`config.mk`:
```
export PLATFORM = asap7
export DESIGN_NAME = lane_rr_scheduler_flat
export DESIGN_NICKNAME = d
export VERILOG_FILES = /design/src/rtl/lane_rr_scheduler_if.sv /design/src/rtl/lane_rr_scheduler.sv /design/src/flat_wrapper.sv
export SDC_FILE = /design/constraint.sdc
export NUM_CORES = 1
export LEC_CHECK = 0
export ABC_AREA = 1
export BUFFER_PORTS_ARGS = -buffer_cell BUFx2_ASAP7_75t_R
export CAP_MARGIN = 20
export CORE_UTILIZATION = 35
export CORNER = BC
export CTS_BUF_LIST = BUFx16f_ASAP7_75t_R
export CTS_CLUSTER_SIZE = 8
export DETAILED_ROUTE_END_ITERATION = 8
export PLACE_DENSITY = 0.64
export SYNTH_ARGS = -nofsm -noshare
export SYNTH_HDL_FRONTEND = slang
export SYNTH_SLANG_ARGS = --single-unit
```
`constraint.sdc`:
```
# times in ps, capacitances in fF
create_clock -name clk -period 700 [get_ports clk]
set_input_delay 140 -clock clk [delete_from_list [all_inputs] [get_ports clk]]
set_output_delay 140 -clock clk [all_outputs]
set_load 5 [all_outputs]
```
`src/rtl/lane_rr_scheduler_if.sv`:
```
// lane_rr_scheduler_if
//   Bundles the four lane handshakes and the serialized output of lane_rr_scheduler.
//   Signals:
//     dataIn0..3   [7:0]  lane byte from source
//     validIn0..3         lane byte offered
//     readyIn0..3         lane byte accepted this cycle (when validIn also high)
//     dataOut      [7:0]  scheduled byte, IDLE_SYM when validOut=0
//     validOut            dataOut carries a lane byte
//     selector0/1         lane index of the current dataOut
//     syncDone            post-reset idle run has finished
//   Modports: master = lane sources / link side, slave = scheduler.
interface lane_rr_scheduler_if;
    logic [7:0] dataIn0;
    logic [7:0] dataIn1;
    logic [7:0] dataIn2;
    logic [7:0] dataIn3;
    logic       validIn0;
    logic       validIn1;
    logic       validIn2;
    logic       validIn3;
    logic       readyIn0;
    logic       readyIn1;
    logic       readyIn2;
    logic       readyIn3;
    logic [7:0] dataOut;
    logic       validOut;
    logic       selector0;
    logic       selector1;
    logic       syncDone;

    modport master (
        output dataIn0, dataIn1, dataIn2, dataIn3,
        output validIn0, validIn1, validIn2, validIn3,
        input  readyIn0, readyIn1, readyIn2, readyIn3,
        input  dataOut, validOut, selector0, selector1, syncDone
    );

    modport slave (
        input  dataIn0, dataIn1, dataIn2, dataIn3,
        input  validIn0, validIn1, validIn2, validIn3,
        output readyIn0, readyIn1, readyIn2, readyIn3,
        output dataOut, validOut, selector0, selector1, syncDone
    );
endinterface

```
`src/rtl/lane_rr_scheduler.sv`:
```
// lane_rr_scheduler
//   Round-robin merge of four 8-bit byte lanes onto one serialized byte stream. Each lane
//   has a one-byte holding register with valid/ready backpressure. After reset the block
//   emits SYNC_LEN idle symbols, then grants the first full lane starting at the
//   round-robin pointer, one byte per cycle.
//   Ports:
//     clk    rising-edge clock
//     reset  asynchronous, active-low reset
//     bus    lane_rr_scheduler_if.slave (lane handshakes, dataOut/validOut,
//            selector0/1, syncDone)
//   Parameters:
//     SYNC_LEN   idle cycles after reset (1..255)
//     IDLE_SYM   byte driven when validOut=0
//     BURST_MAX  consecutive grants per lane (1..15), only with SCHED_BURST_EN
//   Build option:
//     SCHED_BURST_EN  when defined, a lane that stays full keeps the pointer for up to
//                     BURST_MAX consecutive grants; otherwise strict single-grant rotation.
module lane_rr_scheduler #(
    parameter int unsigned SYNC_LEN  = 4,
    parameter logic [7:0]  IDLE_SYM  = 8'hBC,
    parameter int unsigned BURST_MAX = 2
) (
    input logic                clk,
    input logic                reset,
    lane_rr_scheduler_if.slave bus
);

    if (SYNC_LEN < 1 || SYNC_LEN > 255) begin : gBadSyncLen
        $error("lane_rr_scheduler: SYNC_LEN must be in 1..255");
    end
    if (BURST_MAX < 1 || BURST_MAX > 15) begin : gBadBurstMax
        $error("lane_rr_scheduler: BURST_MAX must be in 1..15");
    end

    typedef enum logic [0:0] {StSync, StRun} stateT;

    stateT           stateQ, stateD;
    logic [7:0]      syncCntQ, syncCntD;
    logic [3:0][7:0] holdQ, holdD;
    logic [3:0]      fullQ, fullD;
    logic [1:0]      ptrQ, ptrD;
    logic [7:0]      dataOutQ, dataOutD;
    logic            validOutQ, validOutD;
    logic [1:0]      selQ, selD;
    logic            syncDoneQ, syncDoneD;
`ifdef SCHED_BURST_EN
    logic [3:0]      burstQ, burstD;
`endif

    logic [3:0][7:0] dataIn;
    logic [3:0]      validIn;
    logic [3:0]      readyIn;
    logic            grantValid;
    logic [1:0]      grantLane;

    assign dataIn  = {bus.dataIn3, bus.dataIn2, bus.dataIn1, bus.dataIn0};
    assign validIn = {bus.validIn3, bus.validIn2, bus.validIn1, bus.validIn0};

    // Grant uses registered state only, so validIn never reaches readyIn combinationally.
    always_comb begin
        grantValid = 1'b0;
        grantLane  = ptrQ;
        for (int i = 0; i < 4; i++) begin
            if (!grantValid && fullQ[ptrQ + 2'(i)]) begin
                grantValid = 1'b1;
                grantLane  = ptrQ + 2'(i);
            end
        end
    end

    // A lane being granted this cycle can be refilled in the same cycle.
    always_comb begin
        for (int k = 0; k < 4; k++) begin
            readyIn[k] = (stateQ == StRun) &&
                         (!fullQ[k] || (grantValid && (grantLane == 2'(k))));
        end
    end

    always_comb begin
        stateD    = stateQ;
        syncCntD  = syncCntQ;
        holdD     = holdQ;
        fullD     = fullQ;
        ptrD      = ptrQ;
        dataOutD  = dataOutQ;
        validOutD = validOutQ;
        selD      = selQ;
        syncDoneD = syncDoneQ;
`ifdef SCHED_BURST_EN
        burstD    = burstQ;
`endif

        unique case (stateQ)
            StSync: begin
                dataOutD  = IDLE_SYM;
                validOutD = 1'b0;
                syncCntD  = syncCntQ + 8'd1;
                if (syncCntQ == 8'(SYNC_LEN - 1)) begin
                    stateD    = StRun;
                    syncDoneD = 1'b1;
                end
            end
            StRun: begin
                if (grantValid) begin
                    dataOutD         = holdQ[grantLane];
                    validOutD        = 1'b1;
                    selD             = grantLane;
                    fullD[grantLane] = 1'b0;
                end else begin
                    dataOutD  = IDLE_SYM;
                    validOutD = 1'b0;
                end

                // Capture after the grant clear so a same-cycle refill keeps the lane full.
                for (int k = 0; k < 4; k++) begin
                    if (validIn[k] && readyIn[k]) begin
                        holdD[k] = dataIn[k];
                        fullD[k] = 1'b1;
                    end
                end

                if (grantValid) begin
`ifdef SCHED_BURST_EN
                    // Stay on the lane while it refills and its burst has room.
                    if (fullD[grantLane] && ((burstQ + 4'd1) < 4'(BURST_MAX))) begin
                        ptrD   = grantLane;
                        burstD = burstQ + 4'd1;
                    end else begin
                        ptrD   = grantLane + 2'd1;
                        burstD = 4'd0;
                    end
`else
                    ptrD = grantLane + 2'd1;
`endif
                end
            end
            default: begin
                stateD = StSync;
            end
        endcase
    end

    always_ff @(posedge clk or negedge reset) begin
        if (!reset) begin
            stateQ    <= StSync;
            syncCntQ  <= 8'd0;
            holdQ     <= '0;
            fullQ     <= 4'd0;
            ptrQ      <= 2'd0;
            dataOutQ  <= IDLE_SYM;
            validOutQ <= 1'b0;
            selQ      <= 2'd0;
            syncDoneQ <= 1'b0;
`ifdef SCHED_BURST_EN
            burstQ    <= 4'd0;
`endif
        end else begin
            stateQ    <= stateD;
            syncCntQ  <= syncCntD;
            holdQ     <= holdD;
            fullQ     <= fullD;
            ptrQ      <= ptrD;
            dataOutQ  <= dataOutD;
            validOutQ <= validOutD;
            selQ      <= selD;
            syncDoneQ <= syncDoneD;
`ifdef SCHED_BURST_EN
            burstQ    <= burstD;
`endif
        end
    end

    assign bus.readyIn0  = readyIn[0];
    assign bus.readyIn1  = readyIn[1];
    assign bus.readyIn2  = readyIn[2];
    assign bus.readyIn3  = readyIn[3];
    assign bus.dataOut   = dataOutQ;
    assign bus.validOut  = validOutQ;
    assign bus.selector0 = selQ[0];
    assign bus.selector1 = selQ[1];
    assign bus.syncDone  = syncDoneQ;

endmodule

```
`src/flat_wrapper.sv`:
```
// flat-port wrapper written by rule: the top's interface ports become plain ports
module lane_rr_scheduler_flat 
#(
    parameter int unsigned SYNC_LEN  = 4,
    parameter logic [7:0]  IDLE_SYM  = 8'hBC,
    parameter int unsigned BURST_MAX = 2
)
  (clk, reset, bus_dataIn0, bus_dataIn1, bus_dataIn2, bus_dataIn3, bus_validIn0, bus_validIn1, bus_validIn2, bus_validIn3, bus_readyIn0, bus_readyIn1, bus_readyIn2, bus_readyIn3, bus_dataOut, bus_validOut, bus_selector0, bus_selector1, bus_syncDone);
  lane_rr_scheduler_if bus_i ();
  input logic clk;
  input logic reset;
  input wire logic [$bits(bus_i.dataIn0)-1:0] bus_dataIn0;
  input wire logic [$bits(bus_i.dataIn1)-1:0] bus_dataIn1;
  input wire logic [$bits(bus_i.dataIn2)-1:0] bus_dataIn2;
  input wire logic [$bits(bus_i.dataIn3)-1:0] bus_dataIn3;
  input wire logic [$bits(bus_i.validIn0)-1:0] bus_validIn0;
  input wire logic [$bits(bus_i.validIn1)-1:0] bus_validIn1;
  input wire logic [$bits(bus_i.validIn2)-1:0] bus_validIn2;
  input wire logic [$bits(bus_i.validIn3)-1:0] bus_validIn3;
  output wire logic [$bits(bus_i.readyIn0)-1:0] bus_readyIn0;
  output wire logic [$bits(bus_i.readyIn1)-1:0] bus_readyIn1;
  output wire logic [$bits(bus_i.readyIn2)-1:0] bus_readyIn2;
  output wire logic [$bits(bus_i.readyIn3)-1:0] bus_readyIn3;
  output wire logic [$bits(bus_i.dataOut)-1:0] bus_dataOut;
  output wire logic [$bits(bus_i.validOut)-1:0] bus_validOut;
  output wire logic [$bits(bus_i.selector0)-1:0] bus_selector0;
  output wire logic [$bits(bus_i.selector1)-1:0] bus_selector1;
  output wire logic [$bits(bus_i.syncDone)-1:0] bus_syncDone;
  assign bus_i.dataIn0 = bus_dataIn0;
  assign bus_i.dataIn1 = bus_dataIn1;
  assign bus_i.dataIn2 = bus_dataIn2;
  assign bus_i.dataIn3 = bus_dataIn3;
  assign bus_i.validIn0 = bus_validIn0;
  assign bus_i.validIn1 = bus_validIn1;
  assign bus_i.validIn2 = bus_validIn2;
  assign bus_i.validIn3 = bus_validIn3;
  assign bus_readyIn0 = bus_i.readyIn0;
  assign bus_readyIn1 = bus_i.readyIn1;
  assign bus_readyIn2 = bus_i.readyIn2;
  assign bus_readyIn3 = bus_i.readyIn3;
  assign bus_dataOut = bus_i.dataOut;
  assign bus_validOut = bus_i.validOut;
  assign bus_selector0 = bus_i.selector0;
  assign bus_selector1 = bus_i.selector1;
  assign bus_syncDone = bus_i.syncDone;
  lane_rr_scheduler #(.SYNC_LEN(SYNC_LEN), .IDLE_SYM(IDLE_SYM), .BURST_MAX(BURST_MAX)) u_core (.clk(clk), .reset(reset), .bus(bus_i));
endmodule
```
`asap7_excerpts/config.mk`:
```
# From asap7/config.mk (excerpt)
# The design's config.mk overrides what is set with ?=.
export DONT_USE_CELLS          = *x1p*_ASAP7* *xp*_ASAP7*
export DONT_USE_CELLS          += SDF* ICG*
export IO_PLACER_H             ?= M4
export IO_PLACER_V             ?= M5
export MIN_ROUTING_LAYER       ?= M2
export MIN_CLK_ROUTING_LAYER   ?= M4
export MAX_ROUTING_LAYER       ?= M7
```
`asap7_excerpts/tech.lef`:
```
# From asap7/lef/asap7_tech_1x_201209.lef (excerpt)
LAYER M1
  TYPE ROUTING ;
  DIRECTION VERTICAL ;
  PITCH 0.036 ;
  WIDTH 0.018 ;
END M1
LAYER M2
  TYPE ROUTING ;
  DIRECTION HORIZONTAL ;
  WIDTH 0.018 ;
  PITCH 0.045 0.036 ;
END M2
LAYER M3
  TYPE ROUTING ;
  DIRECTION VERTICAL ;
  PITCH 0.036 ;
  WIDTH 0.018 ;
END M3
LAYER M4
  TYPE ROUTING ;
  DIRECTION HORIZONTAL ;
  PITCH 0.048 ;
  WIDTH 0.024 ;
END M4
LAYER M5
  TYPE ROUTING ;
  DIRECTION VERTICAL ;
  PITCH 0.048 ;
  WIDTH 0.024 ;
END M5
LAYER M6
  TYPE ROUTING ;
  DIRECTION HORIZONTAL ;
  PITCH 0.064 ;
  WIDTH 0.032 ;
END M6
LAYER M7
  TYPE ROUTING ;
  DIRECTION VERTICAL ;
  PITCH 0.064 ;
  WIDTH 0.032 ;
  TYPE ROUTING ;
  DIRECTION VERTICAL ;
END M7
# From asap7/lef/asap7sc7p5t_28_R_1x_220121a.lef (excerpt)
SITE asap7sc7p5t
  CLASS CORE ;
  SIZE 0.054 BY 0.270 ;
END asap7sc7p5t
```
`asap7_excerpts/setRC.tcl`:
```
# From asap7/setRC.tcl (excerpt)
# Resistance in kohm and capacitance in fF, per um of wire. Final timing uses extracted values instead.
set_layer_rc -layer M2 -resistance 4.62311E-02 -capacitance 1.84542E-01
set_layer_rc -layer M3 -resistance 3.63251E-02 -capacitance 1.53955E-01
set_layer_rc -layer M4 -resistance 2.03083E-02 -capacitance 1.89434E-01
set_layer_rc -layer M5 -resistance 1.93005E-02 -capacitance 1.71593E-01
set_layer_rc -layer M6 -resistance 1.18619E-02 -capacitance 1.76146E-01
set_layer_rc -layer M7 -resistance 1.25311E-02 -capacitance 1.47030E-01
set_wire_rc -signal -resistance 3.23151E-02 -capacitance 1.73323E-01
set_wire_rc -clock -resistance 5.13971E-02 -capacitance 1.44549E-01
```
`asap7_excerpts/cells.lib`:
```
/* Parts of the Liberty data used for synthesis and timing (excerpt, values as in the source). It
   holds, for a selection of cell families, the type with the most instances after synthesis of run
   1. Some cells of the worst setup path after synthesis of run 1 are included. Some of that path's
   arcs have their delay table, with only the index points near the path's slews and loads. Where
   several tables fit an arc's edges, the slowest sets its delay; tables that set no delay on this
   path are left out. Units and nominal conditions, the same in each file, are given once. Other
   cells, attributes and tables are omitted. */
/* asap7/lib/NLDM/asap7sc7p5t_AO_RVT_FF_nldm_211120.lib.gz */
library (asap7sc7p5t_AO_RVT_FF_nldm_211120) {
  delay_model : table_lookup;
  capacitive_load_unit (1,ff);
  leakage_power_unit : "1pW";
  time_unit : "1ps";
  voltage_unit : "1V";
  nom_temperature : 0;
  nom_voltage : 0.77;
  operating_conditions (PVT_0P77V_0C) {
    process : 1;
    temperature : 0;
    voltage : 0.77;
  }
  lu_table_template (delay_template_7x7_x1) {
    variable_1 : input_net_transition;
    variable_2 : total_output_net_capacitance;
  }
  cell (AOI21x1_ASAP7_75t_R) {
    area : 0.11664;
    pin (Y) {
      direction : output;
      function : "(!A1 * !B) + (!A2 * !B)";
      timing () {
        related_pin : "B";
        timing_sense : negative_unate;
        timing_type : combinational;
        when : "(A1 * !A2)";
        cell_rise (delay_template_7x7_x1) {
          index_1 ("40, 80");
          index_2 ("1.44, 2.88");
          values ( \
            "17.8209, 23.0963", \
            "23.0274, 29.9133" \
          );
        }
      }
    }
    pin (A1) {
      direction : input;
      capacitance : 1.23979;
      rise_capacitance : 1.22328;
      fall_capacitance : 1.23979;
    }
    pin (A2) {
      direction : input;
      capacitance : 1.08977;
      rise_capacitance : 1.08884;
      fall_capacitance : 1.08977;
    }
    pin (B) {
      direction : input;
      capacitance : 1.24162;
      rise_capacitance : 1.24162;
      fall_capacitance : 1.23913;
    }
  }
}
/* asap7/lib/NLDM/asap7sc7p5t_INVBUF_RVT_FF_nldm_220122.lib.gz */
library (asap7sc7p5t_INVBUF_RVT_FF_nldm_211120) {
  lu_table_template (delay_template_7x7_x1) {
    variable_1 : input_net_transition;
    variable_2 : total_output_net_capacitance;
  }
  cell (INVx1_ASAP7_75t_R) {
    area : 0.04374;
    leakage_power () {
      value : 32.6162;
    }
    pin (Y) {
      direction : output;
      function : "!A";
      timing () {
        related_pin : "A";
        timing_sense : negative_unate;
        timing_type : combinational;
        cell_fall (delay_template_7x7_x1) {
          index_1 ("10, 20, 40, 80");
          index_2 ("0.72, 1.44, 2.88");
          values ( \
            "5.91043, 7.93671, 11.3697", \
            "7.4414, 10.1602, 14.3589", \
            "9.35102, 13.0167, 18.6943", \
            "11.6061, 16.525, 24.021" \
          );
        }
      }
    }
    pin (A) {
      direction : input;
      capacitance : 0.683716;
      rise_capacitance : 0.683678;
      fall_capacitance : 0.683716;
    }
  }
}
/* asap7/lib/NLDM/asap7sc7p5t_OA_RVT_FF_nldm_211120.lib.gz */
library (asap7sc7p5t_OA_RVT_FF_nldm_211120) {
  lu_table_template (delay_template_7x7_x1) {
    variable_1 : input_net_transition;
    variable_2 : total_output_net_capacitance;
  }
  cell (OAI21x1_ASAP7_75t_R) {
    area : 0.11664;
    leakage_power () {
      value : 91.5746;
    }
    pin (Y) {
      direction : output;
      function : "(!A1 * !A2) + (!B)";
      timing () {
        related_pin : "A2";
        timing_sense : negative_unate;
        timing_type : combinational;
        cell_rise (delay_template_7x7_x1) {
          index_1 ("10, 20");
          index_2 ("0.72, 1.44");
          values ( \
            "8.79694, 10.7015", \
            "10.6223, 12.7978" \
          );
        }
      }
    }
    pin (A1) {
      direction : input;
      capacitance : 1.23921;
      rise_capacitance : 1.23921;
      fall_capacitance : 1.22492;
    }
    pin (A2) {
      direction : input;
      capacitance : 1.07892;
      rise_capacitance : 1.07761;
      fall_capacitance : 1.07892;
    }
    pin (B) {
      direction : input;
      capacitance : 1.37889;
      rise_capacitance : 1.37827;
      fall_capacitance : 1.37889;
    }
  }
}
/* asap7/lib/NLDM/asap7sc7p5t_SIMPLE_RVT_FF_nldm_211120.lib.gz */
library (asap7sc7p5t_SIMPLE_RVT_FF_nldm_250407) {
  lu_table_template (delay_template_7x7) {
    variable_1 : input_net_transition;
    variable_2 : total_output_net_capacitance;
  }
  cell (NAND2x1_ASAP7_75t_R) {
    area : 0.08748;
    cell_leakage_power : 73.0228;
    leakage_power () {
      value : 73.0228;
    }
    pin (Y) {
      direction : output;
      function : "(!A) + (!B)";
      timing () {
        related_pin : "B";
        timing_sense : negative_unate;
        timing_type : combinational;
        cell_fall (delay_template_7x7) {
          index_1 ("10, 20, 40");
          index_2 ("2.88, 5.76, 11.52");
          values ( \
            "11.0664, 16.9149, 28.5445", \
            "13.8238, 19.9753, 31.6101", \
            "17.3905, 25.3686, 37.7962" \
          );
        }
      }
    }
    pin (A) {
      direction : input;
      capacitance : 1.07898;
      rise_capacitance : 1.07898;
      fall_capacitance : 1.04531;
    }
    pin (B) {
      direction : input;
      capacitance : 1.08055;
      rise_capacitance : 1.07894;
      fall_capacitance : 1.08055;
    }
  }
  cell (NOR2x1_ASAP7_75t_R) {
    area : 0.08748;
    pin (Y) {
      direction : output;
      function : "(!A * !B)";
      timing () {
        related_pin : "B";
        timing_sense : negative_unate;
        timing_type : combinational;
        cell_fall (delay_template_7x7) {
          index_1 ("20, 40, 80");
          index_2 ("5.76, 11.52, 23.04");
          values ( \
            "22.5113, 35.9617, 62.696", \
            "28.5541, 42.3803, 69.1332", \
            "37.1815, 54.4579, 82.1005" \
          );
        }
      }
    }
    pin (A) {
      direction : input;
      capacitance : 1.08944;
      rise_capacitance : 1.05275;
      fall_capacitance : 1.08944;
    }
    pin (B) {
      direction : input;
      capacitance : 1.10419;
      rise_capacitance : 1.10419;
      fall_capacitance : 1.10223;
    }
  }
}
/* asap7/lib/NLDM/asap7sc7p5t_SEQ_RVT_FF_nldm_220123.lib */
library (asap7sc7p5t_SEQ_RVT_FF_nldm_220123) {
  lu_table_template (delay_template_7x7) {
    variable_1 : input_net_transition;
    variable_2 : total_output_net_capacitance;
  }
  cell (DFFASRHQNx1_ASAP7_75t_R) {
    area : 0.37908;
    leakage_power () {
      value : 190.671;
    }
    pin (QN) {
      direction : output;
      function : "IQN";
      timing () {
        related_pin : "CLK";
        timing_sense : non_unate;
        timing_type : rising_edge;
        cell_fall (delay_template_7x7) {
          index_1 ("5, 10");
          index_2 ("1.44, 2.88, 5.76");
          values ( \
            "40.4407, 46.7566, 56.3899", \
            "41.9779, 48.2945, 57.9249" \
          );
        }
      }
    }
    pin (CLK) {
      direction : input;
      capacitance : 0.503152;
      rise_capacitance : 0.503152;
      fall_capacitance : 0.502958;
    }
    pin (D) {
      direction : input;
      capacitance : 0.623429;
      rise_capacitance : 0.623429;
      fall_capacitance : 0.620511;
    }
    pin (RESETN) {
      direction : input;
      capacitance : 0.802909;
      rise_capacitance : 0.802909;
      fall_capacitance : 0.800303;
    }
    pin (SETN) {
      direction : input;
      capacitance : 1.16446;
      rise_capacitance : 1.16211;
      fall_capacitance : 1.16446;
    }
    ff (IQN,IQNN) {
      clear : "!SETN";
      clocked_on : "CLK";
      next_state : "!D";
      preset : "!RESETN";
    }
  }
}
```
---- The excerpt's cells in the synthesized netlist of run 1 ----
instances and area
  library cell                   number  area (um^2)
  NAND2x1                        73      6.386
  INVx1                          66      2.887
  DFFASRHQNx1                    59      22.366
  OAI21x1                        32      3.732
  NOR2x1                         18      1.575
  AOI21x1                        15      1.750
  types not in the excerpt (24)  113     16.140
  all cells                      376     54.835

---- Cell delays on the worst setup path before layout of run 1 ----
Ideal clock, no wire load.
start of the path
  path type ............................... flip-flop to output port
  launch clock arrival .................... 0.0 ps
arcs
  library cell  timing arc  edge in and out  input slew (ps)  load (fF)  arc delay (ps)
  DFFASRHQNx1   CLK to QN   rise to fall     0.0              5.21       53.0
  NAND2x1       B to Y      fall to rise     37.9             3.13       23.0
  INVx1         A to Y      rise to fall     27.8             2.16       13.7
  OAI21x1       A2 to Y     fall to rise     16.9             1.08       11.1
  NAND2x1       B to Y      rise to fall     14.9             6.44       19.8
  NAND3x1       B to Y      fall to rise     32.1             3.90       26.9
  NOR2x1        B to Y      rise to fall     34.8             8.95       34.6
  AOI21x1       B to Y      fall to rise     49.3             2.84       24.5
  NAND2x1       B to Y      rise to fall     30.9             2.98       16.0
  AOI21x1       A2 to Y     fall to rise     21.3             0.69       10.7
  BUFx3         A to Y      rise to rise     14.1             16.96      28.9
end of the path
  data arrival time ....................... 262.2 ps
  required time ........................... 560.0 ps
  setup slack ............................. 297.8 ps

==> reports/summary.txt, run 1 <==
PLACE
-------------------------------------------------------------------------------
Half-perimeter wire length after detailed placement                      773 um
Routability cong.                                                         0.565
Number of buffer cells added on primary ports                                53

DRT
-------------------------------------------------------------------------------
Length of routed M3 wiring                                               486 um
Routed Wire Length                                                       971 um
Routed M4 length                                                          65 um
Residual antenna-violating net count after detailed routing                   0
Average wire per standard cell                                          1.67 um
Total number of vias                                                       3428
Detailed-route vias per instance                                           5.88
M2 wire length                                                           379 um
Length of the first detailed-routing pass in iterations                       3
Number of DRC markers after the initial detailed-route iteration             52
Total DRC errors in the routed layout                                         0

STA
-------------------------------------------------------------------------------
Setup_tns                                                                  0 ps
Transition time at the pin with the least slew margin                    124 ps
Worst-case clock skew                                                   2.84 ps
F_max                                                                  1.82 GHz
Endpoints failing setup                                                       0
Worst rel slew slack                                                      61.4%
Crit share post-route                                                     78.7%
Shortest period the worst path allows                                    551 ps
Total count of max-transition violations in the final report                  0
Setup repair after global routing missed its margin                          no
Final hold vios                                                               0

JOB
-------------------------------------------------------------------------------
# Max-Cap Violations                                                          0

CRITICAL PATH
-------------------------------------------------------------------------------
Endpoint required time on the critical path                              560 ps
Arr. time, crit path                                                     411 ps
Highest net fanout along the worst path                                      14
Start-to-end type of the worst setup path                               reg2out
Kind of start point of the critical path                              flip-flop
Crit. End Element                                                    output pin
Reg-to-reg setup timing slack                                            287 ps

FINAL LAYOUT
-------------------------------------------------------------------------------
Area growth from synthesis to final layout                                19.8%
Final nets                                                                  524
Layout cell share with drive strength beyond 1                            20.8%
Antenna diode count                                                           0

LOGIC SYNTHESIS
-------------------------------------------------------------------------------
Dominant cells by area after synthesis                             DFFASRHQNx1, NAND3x1, NAND2x1, OAI21x1, INVx1
Post-synthesis cell type with the largest combined area             DFFASRHQNx1
Top-area cell type share of the netlist area                              40.8%
Avg Synthesized Cell Area                                            0.146 um^2
Most common cell in the synthesized netlist                             NAND2x1
Mapped Cells                                                                376
Post-synthesis sequential area ratio                                      40.8%
Most frequent cells after synthesis                                NAND2x1, INVx1, DFFASRHQNx1
Count of yosys warnings during synthesis                                      1
Top_reg_cell synth                                                  DFFASRHQNx1
Flip-flop and latch count after synthesis                                    59
Unique masters post-synth                                                    30
Fraction of registers with async set/reset                                 100%
Cell area after technology mapping                                    54.8 um^2

CLOCK NETWORK
-------------------------------------------------------------------------------
Number of H-tree branching levels                                             3
Root Buffer                                                             BUFx16f
Inserted Clock Buffers                                                        9
Clock tree from TritonCTS                                                 built
Hold buffer count at cts                                                      0
Sink count of the clock tree                                                 59
CTS clk-pin slew, worst paths                                              7 ps
Worst-Skew Late Latency                                                   37 ps
Post-CTS Setup Inserts                                                        0
Number of gates resized after CTS                                             0
Number of buffers on the longest clock path                                   2

GLOBAL ROUTING
-------------------------------------------------------------------------------
Via count of the first global-routing pass                                 3329
Maximum number of pins on one net before global-route repair                 40
Global-route congestion overflow total                                        0
Global-route wire length before repair                                  1580 um
Overall Global Routing Usage                                              5.94%

FLOORPLANNING
-------------------------------------------------------------------------------
Die ar.                                                                211 um^2
Number of top-level design ports                                             54
Initial standard-cell utilization of the core                             35.4%
Placeable core region                                                  155 um^2
Number of cell rows                                                          46
DIE HEIGHT                                                              14.5 um
Die extent in x                                                         14.5 um

STATUS
-------------------------------------------------------------------------------
Status                                                             finished clean

HOLD PATH
-------------------------------------------------------------------------------
Worst min-delay path class                                              reg2reg

## worst max-delay path, cell delays in order (launching register included)
cell and delay (ps):
DFFASRHQNx1 89, NAND2x1 40, INVx1 17, OAI21x1 12, NAND2x1 22, NAND3x1 29, NOR2x1 36, AOI21x1 27
NAND2x1 18, AOI21x1 44, BUFx2 32
## metrics by stage
stage / instance area, um^2 / instances / utilization [%] / worst slack, ps / hold slack, ps
after floorplan: 57.4 / 434 / - / 298 / 43.7
after global placement: 62.4 / 567 / 40.3 / 195 / 46.6
after detailed placement: 62.4 / 567 / 40.3 / 190 / 46.7
after CTS: 65.7 / 583 / 42.4 / 151 / 46.9
after global routing: 65.7 / 583 / 42.4 / 135 / 47.9
final: 65.7 / 583 / 42.4 / 149 / 46.5
## sequential cells by signal (all words and copies together), names as in the netlist
register             flops
u_core.syncCntQ          8
u_core.ptrQ              2
u_core.stateQ            1
u_core.bus.dataOut       8
u_core.holdQ            32
u_core.fullQ             4
u_core.selQ              2
u_core.bus.validOut      1
u_core.bus.syncDone      1
## placed cells by master, fill, tap and decap left out, drive strengths merged
master,instances
NAND2,76
XOR2,8
OR4,2
INV,74
NOR2,22
OA21,8
BUF,63
OR2,2
TIEHI,59
AND3,1
DFFASRHQN,59
AOI22,11
NOR3,4
XNOR2,2
AND2,2
AO21,9
AOI21,15
OAI21,32
NAND3,42
## final timing paths
path	end	startpoint	cells after the start
worst max register to register	u_core.holdQ[23]$_DFFE_PN0P_	u_core.ptrQ[0]$_DFFE_PN0P_	11
worst max-delay path	bus_readyIn0	u_core.ptrQ[0]$_DFFE_PN0P_	10
worst min register to register	u_core.holdQ[12]$_DFFE_PN0P_	u_core.holdQ[12]$_DFFE_PN0P_	3
max in group asynchronous	u_core.bus.dataOut[4]$_DFF_PN1_	reset	2
min in group asynchronous	u_core.syncCntQ[5]$_DFFE_PN0N_	reset	1
worst min-delay path	u_core.holdQ[12]$_DFFE_PN0P_	u_core.holdQ[12]$_DFFE_PN0P_	3
## cells by family (layout without fill, tap and decap cells)
group,after synthesis,after routing,synth area share [%]
other cells,1,59,0.0798
xor+xnor,10,10,2.95
compound gates,75,75,15.8
buf+inv,80,137,8.38
simple gates,151,151,32.0
flops,59,59,40.8
## per-layer routing
layer / global-route usage [%] / vias to the layer above / share of wire [%]
M4: 1.87 / 45 / 6.7
M7: 0 / - / 0
M2: 13.0 / 1900 / 39
M1: - / 1344 / -
M6: 0 / 0 / 0
M5: 2.38 / 0 / 4.0
M3: 11.8 / 139 / 50
## layout make-up
cell class                      instances  area, um^2
Timing Repair Buffer                   54        3.95
Tap cell                               92        2.68
Clock inverter                          7       0.437
Fill cell                             768        89.2
Multi-Input combinational cell        236        27.8
Clock buffer                            9        2.89
Tie cell                               59        2.58
Inverter                               67        2.96
Sequential cell                        59        22.4
Power of run 1 is left out: the tool's default activity adds up to more than one toggle a clock period on the data nets, which glitch-free logic cannot reach.
==> inputs of run 2 (changes only) <==
ABC_AREA = 0   (was 1)
PLACE_DENSITY = 0.66   (was 0.64)
clock period = 470 ps   (was 700 ps; I/O delays follow)
==> reports/summary.txt, run 2 <==
HOLD PATH
-------------------------------------------------------------------------------
Number of cells traversed by the worst hold path                              2   was 3
Worst hold start                                                   u_core.bus.syncDone$_DFFE_PN0P_   was u_core.holdQ[12]$_DFFE_PN0P_
Worst min-delay path class                                              reg2reg   unchanged
Hold endpoint                                                      u_core.bus.syncDone$_DFFE_PN0P_   was u_core.holdQ[12]$_DFFE_PN0P_

FINAL LAYOUT
-------------------------------------------------------------------------------
Layout cell share with drive strength beyond 1                            36.1%   was 20.8%
Post-route cell area                                                  54.9 um^2   was 65.7 um^2
Antenna diode count                                                           0   unchanged
Register with the highest flop count                               u_core.holdQ   unchanged
Fill cell total of the finished layout                                      623   was 768
Final nets                                                                  433   was 524
Area growth from synthesis to final layout                                22.3%   was 19.8%
Max FFs per register                                                         32   unchanged
Leading cell types in the layout, fill and taps excluded           DFFASRHQNx1, TIEHIx1, BUFx2, NAND2x1, OA21x2   was NAND2x1, INVx1, DFFASRHQNx1, TIEHIx1, BUFx2

STA
-------------------------------------------------------------------------------
Final hold vios                                                               0   unchanged
Crit share post-route                                                     79.5%
Setup repair after global routing missed its margin                          no   unchanged
Total count of max-transition violations in the final report                  0   unchanged
Setup_tns                                                                  0 ps   unchanged
Transition time at the pin with the least slew margin                    222 ps   was 124 ps
F_max                                                                  2.68 GHz
Worst-case clock skew                                                   3.88 ps   was 2.84 ps
Shortest period the worst path allows                                    373 ps
Endpoints failing setup                                                       0   unchanged
Worst rel slew slack                                                      30.6%   was 61.4%

FLOORPLANNING
-------------------------------------------------------------------------------
Die extent in x                                                         13.3 um   was 14.5 um
Number of cell rows                                                          41   was 46
Initial standard-cell utilization of the core                             35.9%   was 35.4%
Placeable core region                                                  125 um^2   was 155 um^2
DIE HEIGHT                                                              13.3 um   was 14.5 um
Die ar.                                                                178 um^2   was 211 um^2
Number of top-level design ports                                             54   unchanged

CRITICAL PATH
-------------------------------------------------------------------------------
Cell with the biggest individual delay on the critical path         DFFASRHQNx1   unchanged
Reg-to-reg setup timing slack                                            198 ps   was 287 ps
Endpoint of the worst register-to-register path                    u_core.holdQ[4]$_DFFE_PN0P_   was u_core.holdQ[23]$_DFFE_PN0P_
Crit. End Element                                                    output pin   unchanged
Max stage delay on crit path                                              72 ps   was 89 ps
Start-to-end type of the worst setup path                               reg2out   unchanged
CP Launch Point                                                    u_core.fullQ[0]$_DFFE_PN0P_   was u_core.ptrQ[0]$_DFFE_PN0P_
Highest net fanout along the worst path                                      15   was 14
Endpoint required time on the critical path                              376 ps   was 560 ps
Arr. time, crit path                                                     279 ps   was 411 ps
Kind of start point of the critical path                              flip-flop   unchanged
Startpoint of the lowest-slack register-to-register path           u_core.ptrQ[1]$_DFFE_PN0P_   was u_core.ptrQ[0]$_DFFE_PN0P_
Cell-by-cell listing of the critical path                          INVx4 > AO221x1 > AOI21x1 > AND3x1 > OA21x2 > BUFx2   was NAND2x1 > INVx1 > OAI21x1 > NAND2x1 > NAND3x1 > NOR2x1 > AOI21x1 > NAND2x1 > AOI21x1 > BUFx2
Reg2reg path depth                                                            5   was 11

LOGIC SYNTHESIS
-------------------------------------------------------------------------------
Mapped Cells                                                                291   was 376
Most common cell in the synthesized netlist                         DFFASRHQNx1   was NAND2x1
Count of yosys warnings during synthesis                                      1   unchanged
Cell area after technology mapping                                    44.9 um^2   was 54.8 um^2
Post-synthesis sequential area ratio                                      49.8%   was 40.8%
Flip-flop and latch count after synthesis                                    59   unchanged
Unique masters post-synth                                                    36   was 30
Top_reg_cell synth                                                  DFFASRHQNx1   unchanged
Post-synthesis cell type with the largest combined area             DFFASRHQNx1   unchanged
Most frequent cells after synthesis                                DFFASRHQNx1, NAND2x1, OA21x2   was NAND2x1, INVx1, DFFASRHQNx1
Fraction of registers with async set/reset                                 100%   unchanged
Avg Synthesized Cell Area                                            0.154 um^2   was 0.146 um^2
Dominant cells by area after synthesis                             DFFASRHQNx1, OA21x2, NAND2x1, AO21x1, AND2x2   was DFFASRHQNx1, NAND3x1, NAND2x1, OAI21x1, INVx1
Top-area cell type share of the netlist area                              49.8%   was 40.8%

DRT
-------------------------------------------------------------------------------
Detailed-route vias per instance                                           6.17   was 5.88
Total DRC errors in the routed layout                                         0   unchanged
Routed M4 length                                                          79 um   was 65 um
Number of DRC markers after the initial detailed-route iteration             81   was 52
Total number of vias                                                       2968   was 3428
M2 wire length                                                           322 um   was 379 um
Average wire per standard cell                                          1.77 um   was 1.67 um
Residual antenna-violating net count after detailed routing                   0   unchanged
Length of routed M3 wiring                                               404 um   was 486 um
Length of the first detailed-routing pass in iterations                       4   was 3
Highest metal layer with signal wires                                        M5   unchanged
Routed Wire Length                                                       850 um   was 971 um

CLOCK NETWORK
-------------------------------------------------------------------------------
Sink count of the clock tree                                                 59   unchanged
Inserted Clock Buffers                                                        9   unchanged
CTS clk-pin slew, worst paths                                              8 ps   was 7 ps
Number of buffers on the longest clock path                                   2   unchanged
Clock tree from TritonCTS                                                 built   unchanged
Number of H-tree branching levels                                             3   unchanged
Root Buffer                                                             BUFx16f   unchanged
Number of gates resized after CTS                                             0   unchanged
Hold buffer count at cts                                                      0   unchanged
Post-CTS Setup Inserts                                                        0   unchanged
Worst-Skew Late Latency                                                   38 ps   was 37 ps

PLACE
-------------------------------------------------------------------------------
Total cell area at the placement stage                                51.7 um^2   was 62.4 um^2
Routability cong.                                                         0.543   was 0.565
Number of buffer cells added on primary ports                                53   unchanged
Half-perimeter wire length after detailed placement                      638 um   was 773 um

GLOBAL ROUTING
-------------------------------------------------------------------------------
Global-route wire length before repair                                  1340 um   was 1580 um
Via count of the first global-routing pass                                 2744   was 3329
Global-route congestion overflow total                                        0   unchanged
Overall Global Routing Usage                                              6.05%   was 5.94%
Maximum number of pins on one net before global-route repair                 60   was 40

POWER
-------------------------------------------------------------------------------
Worst vdd ir                                                            9.91 mV
Static leakage                                                          27.0 nW
Ratio of total power to cell area                                  23200 nW/um^2
Final Total Pwr                                                       0.00127 W

STATUS
-------------------------------------------------------------------------------
Status                                                             finished clean   unchanged

JOB
-------------------------------------------------------------------------------
# Max-Cap Violations                                                          0   unchanged

run 2: cell type report:
cell class	count	area, um^2	share of cell area (%)
inverter	26	1.27	2.31
multi-input combinational	187	19.2	35.0
tap	82	2.39	4.35
clock inverter	6	0.335	0.611
tie	59	2.58	4.70
clock buffer	9	2.89	5.26
timing repair buffer	53	3.86	7.03
sequential	59	22.4	40.7
run 2: how the worst max path moves through the flow:
stage                               to  slack (ps)  depth (start not counted)
final                     bus_readyIn3          97                          6
after global routing      bus_readyIn3          90                          6
after CTS                 bus_readyIn3         100                          6
after detailed placement  bus_readyIn3         139                          6
after global placement    bus_readyIn3         142                          6
after floorplan           bus_readyIn0         180                          7
run 2: report_power, final:
| group | switching [W] | internal, W |
|---|---|---|
| registers | 0.0000751 | 0.000310 |
| logic | 0.000328 | 0.000296 |
| clock network | 0.0000880 | 0.000177 |
| total | 0.000492 | 0.000783 |
run 2: cells by family (layout without fill, tap and decap cells):
logic type / after synthesis / in the layout / share of synthesized area [%]
and+or+nand+nor: 90 / 90 / 18.2
other: 1 / 59 / 0.0974
buffers and inverters: 44 / 94 / 7.24
xor gates and xnor gates: 7 / 7 / 2.50
AOI/OAI and AO/OA: 90 / 90 / 22.1
DFF: 59 / 59 / 49.8
run 2: per-layer routing:
layer | track usage [%] | vias up
M7 | 0 | -
M6 | 0 | 0
M3 | 11.3 | 182
M1 | - | 1122
M4 | 2.33 | 43
M2 | 13.4 | 1621
M5 | 2.95 | 0
run 2: per-stage QoR:
stage / setup WS (ps) / util (%) / std cells / hold slack, ps
floorplan: 180 / - / 349 / 45.3
global placement: 142 / 41.4 / 466 / 46.4
detailed placement: 139 / 41.4 / 466 / 46.1
CTS: 100 / 44.0 / 481 / 46.4
global route: 90.5 / 44.0 / 481 / 47.6
finish: 96.6 / 44.0 / 481 / 46.8
run 2: worst max-delay path: cells and delay by family (launching register included):
family	cells	cell delay, ps
buffers and inverters	2	33
AOI/OAI and AO/OA	3	91
DFF	1	72
and+or+nand+nor	1	41
Note: power is estimated with default switching activity, not from simulation.
